## src/rtl/dmem_arbiter_if.sv

```systemverilog
// Bus bundle between the MEM stage / DMA requesters, the data-memory arbiter
// and the single-port data RAM macro.
interface dmem_arbiter_if #(
  parameter int unsigned ADDR_W = 14,
  parameter int unsigned DATA_W = 19
);
  // cpu (MEM stage) port
  logic              cpu_req;
  logic              cpu_we;
  logic [ADDR_W-1:0] cpu_addr;
  logic [DATA_W-1:0] cpu_wdata;
  logic              cpu_gnt;
  logic              cpu_rvalid;
  logic [DATA_W-1:0] cpu_rdata;
  logic              cpu_stall;

  // dma / debug port
  logic              dma_req;
  logic              dma_we;
  logic [ADDR_W-1:0] dma_addr;
  logic [DATA_W-1:0] dma_wdata;
  logic              dma_gnt;
  logic              dma_rvalid;
  logic [DATA_W-1:0] dma_rdata;

  // RAM macro side
  logic              mem_en;
  logic              mem_we;
  logic [ADDR_W-1:0] mem_addr;
  logic [DATA_W-1:0] mem_wdata;
  logic [DATA_W-1:0] mem_rdata;

  // Requesters plus RAM: drive requests and RAM read data, observe the rest
  modport master (
    output cpu_req, cpu_we, cpu_addr, cpu_wdata,
    output dma_req, dma_we, dma_addr, dma_wdata,
    output mem_rdata,
    input  cpu_gnt, cpu_rvalid, cpu_rdata, cpu_stall,
    input  dma_gnt, dma_rvalid, dma_rdata,
    input  mem_en, mem_we, mem_addr, mem_wdata
  );

  // Arbiter side
  modport slave (
    input  cpu_req, cpu_we, cpu_addr, cpu_wdata,
    input  dma_req, dma_we, dma_addr, dma_wdata,
    input  mem_rdata,
    output cpu_gnt, cpu_rvalid, cpu_rdata, cpu_stall,
    output dma_gnt, dma_rvalid, dma_rdata,
    output mem_en, mem_we, mem_addr, mem_wdata
  );
endinterface

```

## src/rtl/dmem_arbiter.sv

```systemverilog
// Data-memory arbiter: cpu has priority, dma is forced after STARVE_MAX
// consecutive contested cpu wins. Read data from the synchronous RAM is routed
// back to whichever port issued the read one cycle earlier.
module dmem_arbiter #(
  parameter int unsigned ADDR_W     = 14,
  parameter int unsigned DATA_W     = 19,
  parameter int unsigned STARVE_MAX = 4
) (
  input  logic         clk,
  input  logic         reset,
  dmem_arbiter_if.slave bus
);

  localparam int unsigned CNT_W = $clog2(STARVE_MAX + 1);
  localparam logic [CNT_W-1:0] CNT_MAX = CNT_W'(STARVE_MAX);

  typedef enum logic {
    OWN_CPU = 1'b0,
    OWN_DMA = 1'b1
  } owner_e;

  logic [CNT_W-1:0]  starve_cnt;
  logic [CNT_W-1:0]  starve_cnt_d;
  logic              pend_valid;
  logic              pend_valid_d;
  owner_e            pend_owner;
  owner_e            pend_owner_d;

  logic              cpu_gnt_c;
  logic              dma_gnt_c;
  logic              contested_c;
  logic              force_dma_c;
  logic              cpu_rvalid_c;
  logic              dma_rvalid_c;
  logic [ADDR_W-1:0] mux_addr_c;
  logic [DATA_W-1:0] mux_wdata_c;

  // Grant decision: one winner per cycle, nothing granted while in reset
  always_comb begin
    cpu_gnt_c   = 1'b0;
    dma_gnt_c   = 1'b0;
    contested_c = 1'b0;
    force_dma_c = 1'b0;
    if (!reset) begin
      contested_c = bus.cpu_req & bus.dma_req;
      force_dma_c = contested_c & (starve_cnt == CNT_MAX);
      cpu_gnt_c   = bus.cpu_req & ~force_dma_c;
      dma_gnt_c   = bus.dma_req & ~cpu_gnt_c;
    end
  end

  // Next-state: starvation counter and pending-read tracking
  always_comb begin
    starve_cnt_d = starve_cnt;
    pend_valid_d = 1'b0;
    pend_owner_d = OWN_CPU;
    if (!bus.dma_req || dma_gnt_c) begin
      starve_cnt_d = '0;
    end else if (contested_c && cpu_gnt_c && (starve_cnt != CNT_MAX)) begin
      starve_cnt_d = starve_cnt + CNT_W'(1);
    end
    pend_valid_d = (cpu_gnt_c & ~bus.cpu_we) | (dma_gnt_c & ~bus.dma_we);
    pend_owner_d = dma_gnt_c ? OWN_DMA : OWN_CPU;
  end

  // State register; reset drops any read still in flight
  always_ff @(posedge clk or posedge reset) begin
    if (reset) begin
      starve_cnt <= '0;
      pend_valid <= 1'b0;
      pend_owner <= OWN_CPU;
    end else begin
      starve_cnt <= starve_cnt_d;
      pend_valid <= pend_valid_d;
      pend_owner <= pend_owner_d;
    end
  end

  // RAM command mux from the granted port; idle bus is all zeros
  always_comb begin
    mux_addr_c  = '0;
    mux_wdata_c = '0;
    if (cpu_gnt_c) begin
      mux_addr_c  = bus.cpu_addr;
      mux_wdata_c = bus.cpu_wdata;
    end else if (dma_gnt_c) begin
      mux_addr_c  = bus.dma_addr;
      mux_wdata_c = bus.dma_wdata;
    end
  end

  // Port outputs: grants, stall, RAM command and read-data steering
  always_comb begin
    cpu_rvalid_c   = pend_valid & (pend_owner == OWN_CPU);
    dma_rvalid_c   = pend_valid & (pend_owner == OWN_DMA);
    bus.cpu_gnt    = cpu_gnt_c;
    bus.dma_gnt    = dma_gnt_c;
    bus.cpu_stall  = bus.cpu_req & ~cpu_gnt_c & ~reset;
    bus.mem_en     = cpu_gnt_c | dma_gnt_c;
    bus.mem_we     = (cpu_gnt_c & bus.cpu_we) | (dma_gnt_c & bus.dma_we);
    bus.mem_addr   = mux_addr_c;
    bus.mem_wdata  = mux_wdata_c;
    bus.cpu_rvalid = cpu_rvalid_c;
    bus.dma_rvalid = dma_rvalid_c;
    bus.cpu_rdata  = cpu_rvalid_c ? bus.mem_rdata : '0;
    bus.dma_rdata  = dma_rvalid_c ? bus.mem_rdata : '0;
  end

endmodule
```

## src/flat_wrapper.sv

```systemverilog
// flat-port wrapper written by rule: the top's interface ports become plain ports
module dmem_arbiter_flat 
#(
  parameter int unsigned ADDR_W     = 14,
  parameter int unsigned DATA_W     = 19,
  parameter int unsigned STARVE_MAX = 4
)
  (clk, reset, bus_cpu_req, bus_cpu_we, bus_cpu_addr, bus_cpu_wdata, bus_dma_req, bus_dma_we, bus_dma_addr, bus_dma_wdata, bus_mem_rdata, bus_cpu_gnt, bus_cpu_rvalid, bus_cpu_rdata, bus_cpu_stall, bus_dma_gnt, bus_dma_rvalid, bus_dma_rdata, bus_mem_en, bus_mem_we, bus_mem_addr, bus_mem_wdata);
  dmem_arbiter_if #(.ADDR_W(ADDR_W), .DATA_W(DATA_W)) bus_i ();
  input  logic clk;
  input  logic reset;
  input wire logic [$bits(bus_i.cpu_req)-1:0] bus_cpu_req;
  input wire logic [$bits(bus_i.cpu_we)-1:0] bus_cpu_we;
  input wire logic [$bits(bus_i.cpu_addr)-1:0] bus_cpu_addr;
  input wire logic [$bits(bus_i.cpu_wdata)-1:0] bus_cpu_wdata;
  input wire logic [$bits(bus_i.dma_req)-1:0] bus_dma_req;
  input wire logic [$bits(bus_i.dma_we)-1:0] bus_dma_we;
  input wire logic [$bits(bus_i.dma_addr)-1:0] bus_dma_addr;
  input wire logic [$bits(bus_i.dma_wdata)-1:0] bus_dma_wdata;
  input wire logic [$bits(bus_i.mem_rdata)-1:0] bus_mem_rdata;
  output wire logic [$bits(bus_i.cpu_gnt)-1:0] bus_cpu_gnt;
  output wire logic [$bits(bus_i.cpu_rvalid)-1:0] bus_cpu_rvalid;
  output wire logic [$bits(bus_i.cpu_rdata)-1:0] bus_cpu_rdata;
  output wire logic [$bits(bus_i.cpu_stall)-1:0] bus_cpu_stall;
  output wire logic [$bits(bus_i.dma_gnt)-1:0] bus_dma_gnt;
  output wire logic [$bits(bus_i.dma_rvalid)-1:0] bus_dma_rvalid;
  output wire logic [$bits(bus_i.dma_rdata)-1:0] bus_dma_rdata;
  output wire logic [$bits(bus_i.mem_en)-1:0] bus_mem_en;
  output wire logic [$bits(bus_i.mem_we)-1:0] bus_mem_we;
  output wire logic [$bits(bus_i.mem_addr)-1:0] bus_mem_addr;
  output wire logic [$bits(bus_i.mem_wdata)-1:0] bus_mem_wdata;
  assign bus_i.cpu_req = bus_cpu_req;
  assign bus_i.cpu_we = bus_cpu_we;
  assign bus_i.cpu_addr = bus_cpu_addr;
  assign bus_i.cpu_wdata = bus_cpu_wdata;
  assign bus_i.dma_req = bus_dma_req;
  assign bus_i.dma_we = bus_dma_we;
  assign bus_i.dma_addr = bus_dma_addr;
  assign bus_i.dma_wdata = bus_dma_wdata;
  assign bus_i.mem_rdata = bus_mem_rdata;
  assign bus_cpu_gnt = bus_i.cpu_gnt;
  assign bus_cpu_rvalid = bus_i.cpu_rvalid;
  assign bus_cpu_rdata = bus_i.cpu_rdata;
  assign bus_cpu_stall = bus_i.cpu_stall;
  assign bus_dma_gnt = bus_i.dma_gnt;
  assign bus_dma_rvalid = bus_i.dma_rvalid;
  assign bus_dma_rdata = bus_i.dma_rdata;
  assign bus_mem_en = bus_i.mem_en;
  assign bus_mem_we = bus_i.mem_we;
  assign bus_mem_addr = bus_i.mem_addr;
  assign bus_mem_wdata = bus_i.mem_wdata;
  dmem_arbiter #(.ADDR_W(ADDR_W), .DATA_W(DATA_W), .STARVE_MAX(STARVE_MAX)) u_core (.clk(clk), .reset(reset), .bus(bus_i));
endmodule
```

## config.mk

```make
export PLATFORM = ihp-sg13g2
export DESIGN_NAME = dmem_arbiter_flat
export DESIGN_NICKNAME = d
export VERILOG_FILES = /design/src/rtl/dmem_arbiter_if.sv /design/src/rtl/dmem_arbiter.sv /design/src/flat_wrapper.sv
export SDC_FILE = /design/constraint.sdc
export NUM_CORES = 1
export LEC_CHECK = 0
export BUFFER_PORTS_ARGS = -buffer_cell sg13g2_buf_4
export CAP_MARGIN = 40
export CORE_ASPECT_RATIO = 1.2
export CORE_MARGIN = 25
export CORE_UTILIZATION = 30
export DETAILED_ROUTE_END_ITERATION = 8
export PLACE_DENSITY = 0.79
export SETUP_SLACK_MARGIN = 0.15
export SLEW_MARGIN = 30
export SYNTH_ARGS = -nofsm -noshare
export SYNTH_HDL_FRONTEND = slang
export SYNTH_SLANG_ARGS = --single-unit
```

## constraint.sdc

```tcl
create_clock -name clk -period 1.03 [get_ports clk]
set_clock_uncertainty 0.2 [all_clocks]
set_input_delay 0.1545 -clock clk [delete_from_list [all_inputs] [get_ports clk]]
set_output_delay 0.1545 -clock clk [all_outputs]
set_load 0.01 [all_outputs]
```

==> metrics.yaml <==
status: "finished with violations"
violations: "setup timing"
antenna_found_initial: 0
syn_nets: 281
power_frac_seq_pct: 25.3
htree_levels: 1
vias_per_cell: 5.20
max-cap-violations: 0
yosysSeqAreaShare_pct: 13.5
syn2layout_area_growth_pct: 190
drt.antenna.violating_nets: 0
crit_path_top_delay_cell: "dfrbpq_2"
grt_pass1_wl_mm: 15.6
grt_util_all_layers_pct: 9.29
numCtsBuffers: 3
critPathRequiredTime_ns: 0.68
ctsRootBufferMaster: "buf_4"
cts_tree: "built"
synthFlopType: "dfrbpq_1"
crit_family: "buffers and inverters"
hold_viol_final: 0
final_area_um2: 5250
taps: 0
vdd_drop_max_mv: 3.76
ios: 169
wl_metal3_mm: 5.70
cp_common_cell: "buf_4"
place_area_um2: 4410
power.switching_uw: 287
p_comb_share_pct: 59.6
clkPwrFrac_pct: 15.0
die_y_um: 135
cp-end-kind: "primary output"
hold_ws_ns: 0.000241
die_x_um: 121
syn_area_um2: 1810
worst_slew_pin_slew_ns: 0.160
wl_mm: 12.8
fin_util_pct: 90.0
critPathArrivalTime_ns: 1.21
drive_gt1_share_pct: 56.7
power_density_nw_per_um2: 208
clkTransAtPathRegs_ns: 0.03
holdPathEnd: "u_core.pend_valid$_DFF_PP0_"
finalSetupViolCount: 81
crit_buf_inv: 3
drv_fanout: 0
swShare_pct: 26.4
slew_viol_final: 0
avgSynthCellArea_um2: 9.52
drtPass1Iterations: 4
drtIter0Drc: 202
min_period_ns: 1.57
hpwl_mm: 9.27
crit_chain: "nand2b_1 > o21ai_1 > nand3_1 > buf_4 > buf_4 > o21ai_1 > buf_4"
yosysWarnings: 1
n_antenna_cell: 0
reg2reg_to: "u_core.pend_valid$_DFF_PP0_"
vias: 2044
cp_max_fo: 7
synth.distinct_cells: 18
drt-metal2-wl_mm: 6.27
cts_max_path_buffers: 2
worstHoldPathCells: 3
p_int_uw: 802
initial_core_util_pct: 31.0
coreArea_um2: 5830
drc: 0
critPathKind: "reg -> out"
leakage_uw: 0.130
cpPeakStageDelay_ns: 0.18
portBuffers: 168
wl_per_cell_um: 32.5
rsz0062_at_grt: "true"
max_clock_freq_mhz: 638
ff2ff_setup_slack_ns: -0.16
grt_pass1_vias: 1856
hp-class: "in -> reg"
grt_max_degree: 9
overflow: 0
place.gp.congestion: 0.625
fp-row-count: 22
setup_slack_ns: -0.536
ys_ff_latch: 5
fin_total_pwr_uw: 1090
hold_start: "bus_cpu_we"
reg2reg_depth: 6
die_area_um2: 16300
timing.rr.start: "u_core.starve_cnt[0]$_DFFE_PP0P_"
n_fill_cell: 169
clock_latency_ns: 0.16
start_kind: "flip-flop"
relSlewSlack_pct: 93.6
finish.net_count: 485
route.metal4.wl_um: 797
synth_cells: 190
period_share_pct: 152
cts.sinks: 5
## logic make-up after synthesis
group	share of synthesized area, %
flip-flops	13.5
buffers and inverters	22.3
AO/OA/AOI/OAI	22.6
AND/OR/NAND/NOR	41.6
## stage by stage
stage / setup slack [ns] / setup TNS (ns) / instances
3_3_place_gp: -0.197 / -6.84 / 380
2_1_floorplan: -0.115 / -3.31 / 190
5_1_grt: -0.612 / -27.18 / 393
4_1_cts: -0.370 / -16.92 / 392
6_report: -0.536 / -23.00 / 393
3_5_place_dp: -0.349 / -9.25 / 382
## power groups by stage
stage                     Combinational (uW)  Sequential, uW  Clock, uW
after CTS                                608             274        162
after detailed placement                 525             276          0
after global routing                     688             276        177
final                                    650             276        164
after floorplan                          154             277          0
after global placement                   515             276          0
## layout make-up
class	count	area, um2	area share (%)
multi-input combinational	134	1220	23.3
sequential	5	252	4.81
inverter	40	236	4.50
timing repair buffer	210	3490	66.4
clock inverter	1	5.44	0.104
clock buffer	3	43.5	0.830
## worst max path at each step
stage / start / to / slack, ns / depth (start not counted)
floorplan: u_core.starve_cnt[0]$_DFFE_PP0P_ / bus_mem_addr[0] / -0.12 / 6
global placement: u_core.starve_cnt[0]$_DFFE_PP0P_ / bus_mem_we / -0.20 / 7
detailed placement: reset / bus_mem_addr[4] / -0.35 / 8
CTS: u_core.starve_cnt[0]$_DFFE_PP0P_ / bus_mem_we / -0.37 / 7
global route: u_core.starve_cnt[0]$_DFFE_PP0P_ / bus_mem_addr[4] / -0.61 / 7
finish: u_core.starve_cnt[0]$_DFFE_PP0P_ / bus_mem_addr[0] / -0.54 / 7
## what timing repair did
item                       CTS  global route
setup buffers                5             1
hold buffers                 1             0
hold endpoints to repair     1             0
setup endpoints to repair   83            83
pin swaps                   48             6
gates resized for setup     75            21
## registers in the layout, summed over array words and instances, names as in the netlist
| name | cells |
|---|---|
| u_core.pend_owner | 1 |
| u_core.pend_valid | 1 |
| u_core.starve_cnt | 3 |
## synth_stat cells, types with 2 or more instances
cell type | number | area, um2
nand2b_1 | 5 | 45.4
nor2b_1 | 3 | 27.2
inv_1 | 40 | 218
buf_1 | 4 | 29.0
nor2_1 | 3 | 21.8
a21oi_1 | 3 | 27.2
dfrbpq_1 | 5 | 245
o21ai_1 | 38 | 345
nand2_1 | 36 | 261
a22oi_1 | 2 | 21.7
and2_1 | 39 | 354
buf_8 | 6 | 142
## tightest hold or removal path, delay by kind of cell
kind,cells,cell delay (ns)
and+or+nand+nor,1,0.06
buffers and inverters,1,0.07
AOI/OAI and AO/OA,1,0.04
## layer usage
| metal | vias to the layer above | track usage, % | share of wire (%) |
|---|---|---|---|
| Metal1 | 987 | - | - |
| Metal2 | 951 | 23.6 | 49 |
| Metal4 | 0 | 0.0586 | 6.2 |
| Metal3 | 106 | 14.5 | 45 |
| Metal5 | - | 0 | 0 |
## placed cells by master (no fill, tap or decap), drive strengths merged
master	count
nand2b	6
nor4	1
and2	39
nand2	36
buf	212
dfrbpq	5
nor3	1
a22oi	2
a21oi	4
nor2	3
dlygate4sd3	1
nor2b	3
inv	41
o21ai	38
nand3	1
Power figures use the tool's default switching activity.
